**config.mk**
```make
export PLATFORM = ihp-sg13g2
export DESIGN_NAME = multicycle_controller
export DESIGN_NICKNAME = d
export VERILOG_FILES = /design/src/rtl/multicycle_controller.sv
export SDC_FILE = /design/constraint.sdc
export NUM_CORES = 1
export LEC_CHECK = 0
export BUFFER_PORTS_ARGS = -buffer_cell sg13g2_buf_2
export CAP_MARGIN = 10
export CORE_ASPECT_RATIO = 0.9
export CORE_MARGIN = 22
export CORE_UTILIZATION = 25
export DETAILED_ROUTE_END_ITERATION = 8
export GPL_ROUTABILITY_DRIVEN = 0
export PLACE_DENSITY = 0.6
export SLEW_MARGIN = 15
export SYNTH_ARGS = -nofsm -noshare
export SYNTH_HDL_FRONTEND = slang
export SYNTH_SLANG_ARGS = --single-unit
```
**constraint.sdc**
```tcl
create_clock -name clk -period 1.55 [get_ports clk]
set_clock_uncertainty 0.15 [all_clocks]
set_input_delay 0.2325 -clock clk [delete_from_list [all_inputs] [get_ports clk]]
set_output_delay 0.2325 -clock clk [all_outputs]
set_load 0.05 [all_outputs]
```
**src/rtl/multicycle_controller.sv**
```systemverilog
// multicycle_controller
//
// Multi-cycle control sequencer for the R4 RV32I core. It steps each
// instruction through FETCH/DECODE/EXEC/MEM/WB and shares a single memory port
// between instruction fetch and load/store data access. This block decides
// only *when* the PC/IR/MDR/register-file enables fire. The combinational
// decoder still selects the ALU operation and the operands.
//
// Parameters
//   TIMEOUT        : maximum number of cycles to wait for mem_ready in FETCH or
//                    MEM. 0 disables the timeout.
//
// Ports
//   clk            : clock; all state updates on the rising edge
//   reset          : synchronous, active-high
//   instr[31:0]    : current IR contents; only instr[6:0] is used
//   branch_taken   : ALU compare result, valid in EXEC
//   mem_ready      : memory completes the current request this cycle
//   mem_req        : memory request
//   mem_we         : write strobe, qualified by mem_req
//   mem_addr_sel   : 0 = PC, 1 = ALU result
//   ir_load        : capture memory read data into IR
//   mdr_load       : capture memory read data into MDR
//   pc_write       : update PC
//   pc_src         : 0 = PC+4, 1 = branch target
//   reg_write      : register-file write enable
//   mem_to_reg     : writeback source; 1 = MDR, 0 = ALU
//   retire         : one-cycle pulse per completed instruction
//   fault          : sticky; illegal opcode or timeout
//   fault_timeout  : sticky; the fault came from a timeout
//   state[2:0]     : FETCH=0 DECODE=1 EXEC=2 MEM=3 WB=4 FAULT=5
//   instret[31:0]  : retired-instruction count
//
// Build option
//   MULTICYCLE_CTRL_PERF_EN : when defined, instret counts retire pulses and
//                             wraps at 2^32. Otherwise instret is tied to 0
//                             and no counter register is built.

module multicycle_controller #(
    parameter int TIMEOUT = 255
) (
    input  logic        clk,
    input  logic        reset,
    input  logic [31:0] instr,
    input  logic        branch_taken,
    input  logic        mem_ready,
    output logic        mem_req,
    output logic        mem_we,
    output logic        mem_addr_sel,
    output logic        ir_load,
    output logic        mdr_load,
    output logic        pc_write,
    output logic        pc_src,
    output logic        reg_write,
    output logic        mem_to_reg,
    output logic        retire,
    output logic        fault,
    output logic        fault_timeout,
    output logic [2:0]  state,
    output logic [31:0] instret
);

    typedef enum logic [2:0] {
        S_FETCH  = 3'd0,
        S_DECODE = 3'd1,
        S_EXEC   = 3'd2,
        S_MEM    = 3'd3,
        S_WB     = 3'd4,
        S_FAULT  = 3'd5
    } state_t;

    localparam logic [6:0] OP_LW   = 7'b0000011;
    localparam logic [6:0] OP_SW   = 7'b0100011;
    localparam logic [6:0] OP_ADDI = 7'b0010011;
    localparam logic [6:0] OP_R    = 7'b0110011;
    localparam logic [6:0] OP_B    = 7'b1100011;

    // Wait counter is at least 8 bits and wide enough to hold TIMEOUT.
    localparam int CNT_W = ($clog2(TIMEOUT + 1) > 8) ? $clog2(TIMEOUT + 1) : 8;
    // Value of the counter during the wait cycle that brings it to TIMEOUT.
    localparam logic [CNT_W-1:0] CNT_LAST = (TIMEOUT == 0) ? '0 : CNT_W'(TIMEOUT - 1);

    state_t           cur_state;
    state_t           nxt_state;
    logic [CNT_W-1:0] wait_cnt;
    logic             wait_expired;
    logic             to_timeout;

    logic [6:0] opcode;
    logic       is_lw;
    logic       is_sw;
    logic       is_b;
    logic       is_legal;
    logic       unused_instr;

    assign opcode       = instr[6:0];
    assign unused_instr = ^instr[31:7];
    assign is_lw        = (opcode == OP_LW);
    assign is_sw        = (opcode == OP_SW);
    assign is_b         = (opcode == OP_B);
    assign is_legal     = is_lw || is_sw || is_b || (opcode == OP_ADDI) || (opcode == OP_R);

    // Asserted in the wait cycle that makes the count reach TIMEOUT. A
    // mem_ready in that same cycle still completes the request.
    assign wait_expired = (TIMEOUT != 0) && (wait_cnt == CNT_LAST);

    assign state = cur_state;
    assign fault = (cur_state == S_FAULT);

    always_ff @(posedge clk) begin
        if (reset) begin
            cur_state     <= S_FETCH;
            wait_cnt      <= '0;
            fault_timeout <= 1'b0;
        end else begin
            cur_state <= nxt_state;
            // Every entry into FETCH or MEM is a state change, so clearing on
            // any change gives each memory request a fresh count.
            if (nxt_state != cur_state) begin
                wait_cnt <= '0;
            end else if (mem_req && !mem_ready) begin
                wait_cnt <= wait_cnt + 1'b1;
            end
            if (to_timeout) begin
                fault_timeout <= 1'b1;
            end
        end
    end

    always_comb begin
        nxt_state    = cur_state;
        mem_req      = 1'b0;
        mem_we       = 1'b0;
        mem_addr_sel = 1'b0;
        ir_load      = 1'b0;
        mdr_load     = 1'b0;
        pc_write     = 1'b0;
        pc_src       = 1'b0;
        reg_write    = 1'b0;
        mem_to_reg   = 1'b0;
        retire       = 1'b0;
        to_timeout   = 1'b0;

        case (cur_state)
            S_FETCH: begin
                mem_req = 1'b1;
                if (mem_ready) begin
                    ir_load   = 1'b1;
                    nxt_state = S_DECODE;
                end else if (wait_expired) begin
                    to_timeout = 1'b1;
                    nxt_state  = S_FAULT;
                end
            end
            S_DECODE: begin
                nxt_state = is_legal ? S_EXEC : S_FAULT;
            end
            S_EXEC: begin
                if (is_b) begin
                    pc_write  = 1'b1;
                    pc_src    = branch_taken;
                    retire    = 1'b1;
                    nxt_state = S_FETCH;
                end else if (is_lw || is_sw) begin
                    nxt_state = S_MEM;
                end else begin
                    nxt_state = S_WB;
                end
            end
            S_MEM: begin
                mem_req      = 1'b1;
                mem_addr_sel = 1'b1;
                mem_we       = is_sw;
                if (mem_ready) begin
                    if (is_sw) begin
                        pc_write  = 1'b1;
                        retire    = 1'b1;
                        nxt_state = S_FETCH;
                    end else begin
                        mdr_load  = 1'b1;
                        nxt_state = S_WB;
                    end
                end else if (wait_expired) begin
                    to_timeout = 1'b1;
                    nxt_state  = S_FAULT;
                end
            end
            S_WB: begin
                reg_write  = 1'b1;
                mem_to_reg = is_lw;
                pc_write   = 1'b1;
                retire     = 1'b1;
                nxt_state  = S_FETCH;
            end
            S_FAULT: begin
                nxt_state = S_FAULT;
            end
            default: begin
                nxt_state = S_FAULT;
            end
        endcase
    end

`ifdef MULTICYCLE_CTRL_PERF_EN
    logic [31:0] instret_q;

    always_ff @(posedge clk) begin
        if (reset) begin
            instret_q <= '0;
        end else if (retire) begin
            instret_q <= instret_q + 32'd1;
        end
    end

    assign instret = instret_q;
`else
    assign instret = '0;
`endif

endmodule

```
**After elaboration in Yosys (flattened, before gate mapping)**

Cells that the tools add are included.

- Output and inout bits: 47
- Word-level logic and storage cells: 52
- Input bits: 36
- Register bits: 12

- Mux-type cells: 27
- Reductions and logical operators: 9
- Equal/unequal tests: 12
- Add/sub/neg operators: 1

Operator list:

| kind | number |
|---|---|
| 3-bit 2-to-1 mux | 7 |
| 1-bit 2-to-1 mux | 18 |
| 3-bit one-hot mux with 5 select lines | 1 |
| 7-bit by 6-bit == test with 1-bit output, second input constant | 2 |
| 8-bit by 1-bit adder with 8-bit output, second input constant | 1 |
| 8-bit == test, second input constant | 1 |
| 7-bit by 2-bit == test with 1-bit output, second input constant | 1 |
| 7-bit by 5-bit == test with 1-bit output, second input constant | 1 |
| 7-bit == test, second input constant | 1 |
| 3-bit by 2-bit == test with 1-bit output, second input constant | 2 |
| 3-bit == test, second input constant | 2 |
| 1-bit logical OR | 4 |
| 2-bit OR reduction | 2 |
| 3-bit by 1-bit == test with 1-bit output, second input constant | 1 |
| 3-bit logical NOT | 1 |
| 3-bit != test | 1 |
| 1-bit one-hot mux with 3 select lines | 1 |
| 1-bit logical AND | 1 |
| 1-bit logical NOT | 1 |

**Depth between registers and ports, before layout**

Gate-level depths: netlist of run 1.

- Depth in word-level cells: 9
- Mapped depth: 7
- Gate-level depth less buffers: 5

**Worst setup path before layout of run 1**

Ideal clock, no wire load.

- Kind: reg-to-output
- From: register cur_state[0] (netlist: state[0])
- To: output port mem_we
- Buffers on the path: 1
- Arrival time: 1.413 ns
- Path slack: -0.246 ns
- Cell stages (with the launch flop): 6
- Required time: 1.167 ns
- Cells stage by stage: dfrbpq_1 > buf_1 > nor2b_1 > inv_1 > nor2_1 > and3_1

- Word-level cells in the longest chain between the ends: 2

Ends and longest elaborated chain:

| item | RTL line | RTL |
|---|---|---|
| from (decl) | 83 | `state_t cur_state;` |
| from (signal assigned) | 116 | `cur_state <= nxt_state;` |
| 3-bit by 2-bit == test with 1-bit output | 144 | `case (cur_state)` |
| 1-bit 2-to-1 mux | 144 |  |
| to (decl) | 48 | `output logic mem_we,` |

Every way passes these cells.

**Worst setup path in the final report of run 1**

- From: register cur_state[0] (netlist: state[0])
- To: output port mdr_load

- Word-level cells in the longest chain between the ends: 2

Ends and longest elaborated chain:

| item | RTL line | RTL |
|---|---|---|
| 3-bit by 2-bit == test with 1-bit output | 144 |  |
| 1-bit 2-to-1 mux | 144 |  |
| to (decl) | 51 | `output logic mdr_load,` |

Every way passes these cells.

==> reports/qor.csv, run 1 <==
stage,metric,value,unit
cells_and_area,flow.area_growth_from_synthesis,23.12,%
worst_setup_path,class_of_the_most_critical_setup_path,flop to output pin,
route,number_of_drc_markers_after_the_initial_detailed_route_iteration,59,
clocking,max-clock-path-buffers,2,
worst_setup_path,path_cells,"buf_2, nor2b_1, and3_1, and2_1, buf_2",
global_route,first_global_vias,1199,
route,vias,1090,
job,drv.max_cap_violation_count,0,
yosys,synth.lib_cells_used.distinct,28,
die,tapcell.inserted,0,
global_route,grt_usage,0.03924,
power,power.density_cell_area,313.9,nW/um2
die,floorplan.die.width,138.9,um
worst_setup_path,setup.worst_path.start_class,flop,
yosys,synth.cell_area,2025,um2
yosys,yosys_warnings,1,
outcome,outcome,completed,
placed_design,numPortBuffers,25,
die,initial_core_util,0.2575,
yosys,synthMostInstantiatedCell,sg13g2_buf_1,
placed_design,place_hpwl,4149,um
worst_setup_path,most_common_cell_type_on_the_critical_path,sg13g2_buf_2,
route,vias_per_cell,5.070,
sta,drv_fanout,0,
die,num_io_pins,83,
yosys,synthesis.area_per_instance,11.98,um2
route,average_routed_wire_per_standard_cell,22.86,um
die,design.die.area,17970,um2
sta,finalHoldViolations,0,
yosys,yosys.area_share.xor_xnor,0.07169,
cells_and_area,drive_gt1_frac,0.1860,
clocking,clk_transition_reported_paths,0.04,ns
cells_and_area,antennaDiodeCount,0,
die,core,7864,um2
sta,final_period_minus_worst_setup_slack,1.445,ns
yosys,synth-seq-area-share,0.2903,
power,power_total,782.5,uW
yosys,yosysTopAreaCell,sg13g2_dfrbpq_1,
global_route,maximum_number_of_pins_on_one_net_before_global_route_repair,9,
route,remaining_drc_errors,0,
global_route,antenna_found_initial,0,
worst_setup_path,cp_max_fo,8,
clocking,tritoncts,done,
sta,achievable-frequency,692.1,MHz
cells_and_area,layout.cell_area.non_filler,2493,um2
worst_hold_path,worstHoldPathType,primary input to flop,
die,die_h,129.4,um
clocking,cts_buffers,3,
route,route.final.wire_length,4915,um
global_route,global_route_wire_length_before_repair,7833,um
yosys,synth-compound-area-share,0.09762,
sta,setup-violations-final,0,
worst_setup_path,r2r_slack,0.20,ns
yosys,synth_seq_cells,12,
global_route,most_crowded_layer_gr,Metal2,
yosys,synth-simple-area-share,0.3719,
placed_design,postPlaceCellArea,2379,um2
global_route,gr-usage-metal3,0.06503,
sta,max_slew_margin,0.9119,
worst_setup_path,crit_path_max_incr_delay,0.20,ns
die,fp-row-count,22,
global_route,use_metal4,0,
yosys,commonest_cells_in_the_synthesized_netlist,"sg13g2_buf_1, sg13g2_nand2_1, sg13g2_dfrbpq_1",
sta,tightest_slew,0.2209,ns
global_route,gr-usage-metal2,0.09640,
clocking,clkSinkCount,12,
yosys,synth_mux_area_frac,0,
clocking,clock-root-buffer,sg13g2_buf_4,
yosys,synth_comb_area_leader,simple AND/OR/NAND/NOR gates,
sta,period_utilisation_layout,0.9322,
power,total_leakage_power,339.9,nW
worst_setup_path,required_time_at_the_worst_slack_endpoint,1.17,ns
worst_setup_path,cp_slowest_cell,sg13g2_dfrbpq_1,
clocking,cts_max_level,1,
global_route,grt.overflow.total,0,
route,antenna_violating_nets_remaining,0,
route,dr.pass1.iters,4,
sta,timing_max_transition_violations_final,0,
cells_and_area,finish.net_count,253,
yosys,synth.area.top_cells,"sg13g2_dfrbpq_1, sg13g2_buf_1, sg13g2_nand2_1",
yosys,postSynthCellCount,169,
power,ir_drop,2.354,mV
worst_setup_path,end_kind,output pin,
clocking,worst_skew_pair.late_latency,0.17,ns
yosys,synthFlopType,sg13g2_dfrbpq_1,
yosys,synth.top_cell.area_share,0.2903,
worst_setup_path,cp_data_arrival_time,1.06,ns
-- cells in the final DEF (no fill, tap or decap), drive strengths merged --
cell and count:
tiehi 12, tielo 32, and3 4, xor2 5, nor2b 5, a21oi 10, or3 1, and4 2
xnor2 5, nand3 5, buf 43, a22oi 3, nand2b 5, nand2 16, a221oi 2, dfrbpq 12
o21ai 5, nor2 10, or4 3, nor4 10, nand4 5, nor3 6, inv 8, or2 4
and2 2
-- worst paths after layout --
check / from / cells past startpoint / endpoint
worst min-delay path: reset / 2 / state[0]$_SDFF_PP0_
worst max register to register: wait_cnt[1]$_SDFFE_PP0P_ / 5 / wait_cnt[1]$_SDFFE_PP0P_
worst min register to register: fault_timeout$_SDFFE_PP0P_ / 2 / fault_timeout$_SDFFE_PP0P_
worst max-delay path: state[0]$_SDFF_PP0_ / 5 / mdr_load
-- logic make-up after synthesis --
| group | Yosys count |
|---|---|
| flops | 12 |
| simple gates | 78 |
| other cells | 2 |
| compound gates | 20 |
| xor+xnor | 10 |
| buf+inv | 47 |
-- layout make-up --
class                      instances  area (um2)
sequential                        12       591.5
tie                               44       319.3
fill                             548        5371
clock buffer                       3       43.55
multi-input combinational        108        1130
timing repair buffer              40       364.7
inverter                           8       43.55
-- worst max-delay path: cells and delay by family (launching register included) --
kind | cells | cell delay [ns]
simple gates | 3 | 0.40
buf+inv | 2 | 0.28
flops | 1 | 0.20
-- registers in the layout (all words and copies together) (netlist names) --
signal and flops:
wait_cnt 8, state 3, fault_timeout 1
-- repair_timing --
item / CTS / global route
endpoints found under the hold margin: 0 / 0
setup endpoints to repair: 0 / 6
resized for setup: 0 / 9
setup buffers: 0 / 3
hold buffers: 0 / 0
-- report_power, final --
group          switching, mW  internal, mW  total [mW]
clock                 0.0651        0.0712       0.137
sequential           0.00476         0.426       0.431
combinational          0.167        0.0474       0.215
total                  0.237         0.545       0.783
-- per-layer routing --
| layer | up-vias | routed length, um |
|---|---|---|
| Metal5 | - | 0 |
| Metal3 | 24 | 2137 |
| Metal2 | 460 | 2679 |
| Metal1 | 606 | - |
| Metal4 | 0 | 99 |
-- through the flow --
step	hold WS [ns]	utilization	setup TNS, ns	cells	worst slack (ns)
2_1_floorplan	0.1352	-	-0.1029	211	-0.05751
3_3_place_gp	0.1265	0.3025	0	209	0.05801
3_5_place_dp	0.1351	0.3025	0	209	0.06944
4_1_cts	0.06368	0.3080	0	212	0.002190
5_1_grt	0.06497	0.3170	-0.004932	215	-0.004932
6_report	0.06471	0.3170	0	215	0.1051
Note: power is estimated with default switching activity, not from simulation.
==> inputs of run 2 (changes only) <==
--- a/config.mk
+++ b/config.mk
@@ -8,7 +8,7 @@
 export BUFFER_PORTS_ARGS = -buffer_cell sg13g2_buf_2
 export CAP_MARGIN = 10
 export CORE_ASPECT_RATIO = 0.9
-export CORE_MARGIN = 22
+export CORE_MARGIN = 18
 export CORE_UTILIZATION = 25
 export DETAILED_ROUTE_END_ITERATION = 8
 export GPL_ROUTABILITY_DRIVEN = 0
==> run 2 against run 1 <==
  * Die area fell by 12%
  * First-iteration DRC count is 56% lower
  * Sequential power about the same
  * Cell area down 2.3%
==> reports/qor.csv, run 2 (synthesized netlist as in run 1, its figures left out) <==
stage,metric,value,unit,change
worst_setup_path,end_kind,output pin,,
sta,holdWs,0.06815,ns,+0.003434 ns
sta,rsz0062_at_grt,no,,
power,p_seq_frac,0.558,,+0.007
worst_hold_path,worstHoldPathType,primary input to flop,,
global_route,antenna_found_initial,0,,unchanged
worst_setup_path,setup.worst_path.start_class,flop,,
sta,tightest_slew,0.3449,ns,+0.1240 ns
global_route,first_global_vias,1184,,-1.3%
worst_setup_path,cp_data_arrival_time,1.06,ns,about the same
worst_setup_path,required_time_at_the_worst_slack_endpoint,1.17,ns,about the same
route,remaining_drc_errors,0,,unchanged
power,power.internal,539.6,uW,-0.98%
sta,timing.setup.tns,0,ns,unchanged
cells_and_area,drive_gt1_frac,0.1745,,-0.01152
power,share_clk_of_total_power,0.174,,about the same
power,power.density_cell_area,317.4,nW/um2,+1.1%
global_route,maximum_number_of_pins_on_one_net_before_global_route_repair,9,,unchanged
power,swShare,0.3012,,-0.001905
die,floorplan.die.width,130.9,um,-5.8%
route,vias,1077,,-1.2%
sta,max_slew_margin,0.8624,,-0.04947
route,vias_per_cell,5.080,,+0.21%
worst_setup_path,class_of_the_most_critical_setup_path,flop to output pin,,
power,ir_drop,2.907,mV,+23%
sta,final_period_minus_worst_setup_slack,1.444,ns,-0.0004350 ns
route,antenna_violating_nets_remaining,0,,unchanged
placed_design,numPortBuffers,25,,unchanged
outcome,outcome,completed,,
sta,achievable-frequency,692.3,MHz,about the same
cells_and_area,n_fill_cell,551,,+0.55%
clocking,cts_buffers,3,,unchanged
clocking,clkSinkCount,12,,unchanged
placed_design,place_hpwl,3908,um,-5.8%
worst_setup_path,cp_max_fo,6,,-2
global_route,global_route_wire_length_before_repair,7178,um,-8.4%
route,dr.pass1.iters,4,,unchanged
clocking,cts_post_setup_buffers_inserted,0,,unchanged
die,design.die.area,15880,um2,-12%
die,die_h,121.4,um,-6.2%
cells_and_area,finish.net_count,250,,-1.2%
cells_and_area,largest-register,wait_cnt,,
route,route.final.wire_length,4545,um,-7.5%
cells_and_area,final_common_cell,sg13g2_tielo,,
clocking,clock-root-buffer,sg13g2_buf_4,,
cells_and_area,most-common-layout-cells,"sg13g2_tielo, sg13g2_buf_2, sg13g2_nand2_1, sg13g2_tiehi, sg13g2_buf_1",,
cells_and_area,flip_flop_count_of_the_largest_register_all_copies_and_words_added,8,,unchanged
die,core,7864,um2,unchanged
clocking,tritoncts,done,,
cells_and_area,antennaDiodeCount,0,,unchanged
clocking,max-clock-path-buffers,2,,unchanged
power,p_sw,232.8,uW,-1.9%
placed_design,number_of_placed_cells_counting_well_taps,209,,unchanged
clocking,cts_repair_resize_count,0,,unchanged
clocking,clk_transition_reported_paths,0.04,ns,about the same
cells_and_area,layoutNonFillerInstCount,212,,-1.4%
sta,finalHoldViolations,0,,unchanged
die,initial_core_util,0.2575,,unchanged
route,average_routed_wire_per_standard_cell,21.44,um,-6.2%
route,number_of_drc_markers_after_the_initial_detailed_route_iteration,26,,-56%
power,pwr-share-comb,0.268,,-0.007
power,total_leakage_power,341.1,nW,+0.36%
sta,drv_fanout,0,,unchanged
clocking,worst_skew_pair.late_latency,0.17,ns,about the same
die,fp-row-count,22,,unchanged
die,num_io_pins,83,,unchanged
sta,setup-violations-final,0,,unchanged
global_route,grt_usage,0.03975,,+0.0005102
global_route,grt.overflow.total,0,,unchanged
sta,period_utilisation_layout,0.9319,,about the same
job,drv.max_cap_violation_count,0,,unchanged
cells_and_area,flow.area_growth_from_synthesis,20.25,%,
clocking,cts_max_level,1,,unchanged
clocking,ctsHoldBuffers,0,,unchanged
die,tapcell.inserted,0,,unchanged
sta,timing_max_transition_violations_final,0,,unchanged
[run 2: changes by cell type in the layout (fill, tap and decap cells not counted), sizes merged]
cell / previous run / this run
buf: 43 / 40
[run 2: stage by stage]
step	total power [mW]	util	cell area [um2]	setup WS [ns]
3_5_place_dp	0.6388	0.3025	2379	0.05640
2_1_floorplan	0.6166	-	2373	-0.05751
5_1_grt	0.8068	0.3096	2435	0.003036
3_3_place_gp	0.6391	0.3025	2379	0.05780
6_report	0.7728	0.3096	2435	0.1055
4_1_cts	0.7740	0.3080	2422	0.05513
[run 2: metal layers]
| layer | routed length [um] | part of all wire | GRT usage |
|---|---|---|---|
| Metal2 | 2471 | 0.54 | 0.09318 |
| Metal4 | 7 | 0.0015 | 0 |
| Metal3 | 2066 | 0.45 | 0.06921 |
| Metal5 | 0 | 0 | 0 |
[run 2: path summary, 6_finish.rpt]
kind / startpoint / end / slack [ns] / depth (start not counted)
worst min-delay path: reset / state[2]$_SDFF_PP0_ / 0.07 / 2
worst min register to register: fault_timeout$_SDFFE_PP0P_ / fault_timeout$_SDFFE_PP0P_ / 0.15 / 2
worst max register to register: state[1]$_SDFF_PP0_ / wait_cnt[1]$_SDFFE_PP0P_ / 0.14 / 6
worst max-delay path: state[1]$_SDFF_PP0_ / mdr_load / 0.11 / 5
[run 2: area by class of cell]
cell class	count	area (um2)	share of cell area
inverter	8	43.55	0.01788
clock buffer	3	43.55	0.01788
sequential	12	591.5	0.2429
timing repair buffer	37	315.7	0.1297
tie	44	319.3	0.1311
multi-input combinational	108	1121	0.4605
[run 2: power by group through the flow]
stage	registers, mW	logic (mW)	clock network [mW]
finish	0.431	0.207	0.135
global route	0.431	0.224	0.152
CTS	0.431	0.203	0.141
detailed placement	0.436	0.202	0
global placement	0.436	0.203	0
floorplan	0.442	0.175	0
[run 2: worst max-delay path: stages, from the launching register on]
cell and delay [ns]:
sg13g2_dfrbpq_2 0.23, sg13g2_buf_1 0.14, sg13g2_buf_1 0.13, sg13g2_and3_1 0.14, sg13g2_and2_1 0.11, sg13g2_buf_2 0.15
==> inputs of run 3 (changes only) <==
--- a/config.mk
+++ b/config.mk
@@ -12,7 +12,7 @@
 export CORE_UTILIZATION = 25
 export DETAILED_ROUTE_END_ITERATION = 8
 export GPL_ROUTABILITY_DRIVEN = 0
-export PLACE_DENSITY = 0.6
+export PLACE_DENSITY = 0.62
 export SLEW_MARGIN = 15
 export SYNTH_ARGS = -nofsm -noshare
 export SYNTH_HDL_FRONTEND = slang
==> constraint.sdc (replaced) <==
create_clock -name clk -period 1.2 [get_ports clk]
set_clock_uncertainty 0.15 [all_clocks]
set_input_delay 0.18 -clock clk [delete_from_list [all_inputs] [get_ports clk]]
set_output_delay 0.18 -clock clk [all_outputs]
set_load 0.05 [all_outputs]
==> run 3 against run 2 <==
  * Clock power is 47% higher
  * Global-route usage is 0.82 points higher
  * Wire length is 32% higher
  * The run now ends with setup timing unresolved
  * Die area stayed put
==> reports/qor.csv, run 3 (synthesized netlist as in run 1, its figures left out) <==
stage,metric,value,unit,change
route,number_of_drc_markers_after_the_initial_detailed_route_iteration,79,,+200%
route,vias,1373,,+27%
worst_setup_path,cp_slowest_cell,sg13g2_dfrbpq_2,,
die,initial_core_util,0.2575,,unchanged
die,fp-row-count,22,,unchanged
clocking,max-clock-path-buffers,2,,unchanged
placed_design,place_hpwl,4355,um,+11%
sta,period_utilisation_layout,1.147,,
route,detail_route.wirelength.metal2,3364,um,+36%
cells_and_area,n_fill_cell,502,,-8.9%
route,average_routed_wire_per_standard_cell,21.44,um,about the same
route,vias_per_cell,4.921,,-3.1%
die,die_h,121.4,um,unchanged
sta,rsz0062_at_grt,yes,,
global_route,maximum_number_of_pins_on_one_net_before_global_route_repair,9,,unchanged
worst_setup_path,class_of_the_most_critical_setup_path,flop to output pin,,
die,tapcell.inserted,0,,unchanged
sta,timing_max_transition_violations_final,0,,unchanged
power,total_leakage_power,296.0,nW,-13%
cells_and_area,flow.area_growth_from_synthesis,71.06,%,
worst_setup_path,cp_data_arrival_time,1.05,ns,about the same
power,ir_drop,3.076,mV,+5.8%
global_route,grt.overflow.total,0,,unchanged
placed_design,numPortBuffers,25,,unchanged
die,floorplan.die.width,130.9,um,unchanged
sta,setup-violations-final,20,,+20
cells_and_area,flip_flop_count_of_the_largest_register_all_copies_and_words_added,8,,unchanged
placed_design,postPlaceCellArea,2716,um2,+14%
worst_setup_path,most_common_cell_type_on_the_critical_path,sg13g2_buf_8,,
sta,max_slew_margin,0.9310,,+0.06857
cells_and_area,final_common_cell,sg13g2_buf_1,,
die,core,7864,um2,unchanged
sta,final.setup.worst_slack,-0.1765,ns,-0.2820 ns
worst_setup_path,crit_path_max_incr_delay,0.20,ns,-0.03 ns
outcome,outcome,finished with violations,,
sta,tightest_slew,0.1730,ns,-0.1719 ns
route,remaining_drc_errors,0,,unchanged
route,dr.pass1.iters,4,,unchanged
power,power.density_cell_area,332.4,nW/um2,+4.7%
sta,final_period_minus_worst_setup_slack,1.377,ns,
clocking,clkSinkCount,12,,unchanged
clocking,worst_skew_pair.late_latency,0.18,ns,about the same
route,metal3_wirelength_from_detailed_routing,2444,um,+18%
outcome,violations,setup timing,,
power,power_total,1.151,mW,+49%
clocking,cts_max_level,1,,unchanged
worst_setup_path,cp_max_fo,4,,-2
sta,holdWs,0.1092,ns,+0.04110 ns
clocking,cts_buffers,3,,unchanged
clocking,tritoncts,done,,
route,route.final.wire_length,5983,um,+32%
cells_and_area,drive_gt1_frac,0.3441,,+0.1696
route,detailroute.wirelength.metal4,174,um,+2400%
cells_and_area,layoutNonFillerInstCount,279,,+32%
worst_hold_path,worstHoldPathType,primary input to flop,,
cells_and_area,layout.cell_area.non_filler,3464,um2,+42%
global_route,antenna_found_initial,0,,unchanged
worst_setup_path,path_cells,"buf_8, buf_2, buf_8, nor2_2, inv_2, nor4_2, buf_8",,
sta,achievable-frequency,726.5,MHz,
worst_setup_path,end_kind,output pin,,
route,antenna_violating_nets_remaining,0,,unchanged
die,design.die.area,15880,um2,unchanged
worst_setup_path,setup.worst_path.start_class,flop,,
global_route,first_global_vias,1377,,+16%
clocking,clock-root-buffer,sg13g2_buf_4,,
clocking,clk_transition_reported_paths,0.05,ns,about the same
worst_setup_path,critical_path_buf_inv_count,5,,+2
job,drv.max_cap_violation_count,0,,unchanged
worst_setup_path,timing.critical_path.max_delay_family,buffers and inverters,,
cells_and_area,largest-register,wait_cnt,,
global_route,global_route_wire_length_before_repair,8560,um,+19%
die,num_io_pins,83,,unchanged
cells_and_area,finish.net_count,316,,+26%
global_route,grt_usage,0.04793,,+0.008184
cells_and_area,antennaDiodeCount,0,,unchanged
cells_and_area,most-common-layout-cells,"sg13g2_buf_1, sg13g2_tielo, sg13g2_buf_2, sg13g2_buf_8, sg13g2_tiehi",,
placed_design,number_of_placed_cells_counting_well_taps,246,,+18%
worst_setup_path,required_time_at_the_worst_slack_endpoint,0.87,ns,-0.30 ns
sta,drv_fanout,0,,unchanged
sta,finalHoldViolations,0,,unchanged
-- run 3: cell count changes in the layout (fill, tap and decap cells not counted), moves of 3 or more --
cell | previous run | this run
sg13g2_buf_1 | 11 | 56
sg13g2_nor4_1 | 7 | 0
sg13g2_nor3_1 | 6 | 0
sg13g2_nor3_2 | 0 | 6
sg13g2_nor2_1 | 8 | 4
sg13g2_nor2_2 | 2 | 6
sg13g2_nand2_2 | 0 | 6
sg13g2_buf_8 | 0 | 21
sg13g2_nand2_1 | 16 | 10
sg13g2_inv_1 | 8 | 5
sg13g2_nor4_2 | 3 | 10
-- run 3: report_power, final --
| group | total (mW) | internal, mW | switching, mW |
|---|---|---|---|
| logic | 0.397 | 0.143 | 0.253 |
| registers | 0.557 | 0.551 | 0.00560 |
| clock network | 0.198 | 0.102 | 0.0963 |
| total | 1.15 | 0.796 | 0.355 |
-- run 3: path summary, 6_finish.rpt --
path,start,endpoint,slack (ns),cells after the start
min reg2reg,fault_timeout$_SDFFE_PP0P_,fault_timeout$_SDFFE_PP0P_,0.16,2
min,reset,state[2]$_SDFF_PP0_,0.11,3
max,state[1]$_SDFF_PP0_,mem_to_reg,-0.18,7
max reg2reg,state[1]$_SDFF_PP0_,wait_cnt[5]$_SDFFE_PP0P_,-0.15,8
-- run 3: metrics by stage --
stage / utilization / setup TNS [ns] / setup slack (ns)
final: 0.4405 / -2.480 / -0.1765
after global routing: 0.4405 / -4.081 / -0.2552
after CTS: 0.4068 / -1.479 / -0.2091
after detailed placement: 0.3454 / -2.088 / -0.2055
after global placement: 0.3454 / -1.804 / -0.1700
after floorplan: - / -1.077 / -0.2345
-- run 3: cell type report --
| class | count | area (um2) | share of cell area |
|---|---|---|---|
| Clock buffer | 4 | 50.80 | 0.01467 |
| Inverter | 8 | 52.62 | 0.01519 |
| Multi-Input combinational cell | 108 | 1301 | 0.3756 |
| Sequential cell | 12 | 595.1 | 0.1718 |
| Tie cell | 44 | 319.3 | 0.09219 |
| Timing Repair Buffer | 103 | 1145 | 0.3305 |
-- run 3: per-layer routing --
layer   track usage  part of all wire
Metal2       0.1245              0.56
Metal3      0.07494              0.41
Metal4            0             0.029
Metal5            0                 0
-- run 3: tightest hold or removal path, stage by stage --
cell,delay (ns)
sg13g2_buf_2,0.06
sg13g2_buf_1,0.12
sg13g2_a21oi_1,0.05
-- run 3: timing repair --
action	4_1_cts	5_1_grt
pin swaps	15	26
resized for setup	50	24
setup buffers	13	16
setup endpoints to repair	20	23
hold endpoints to repair	0	0
hold buffers	0	0
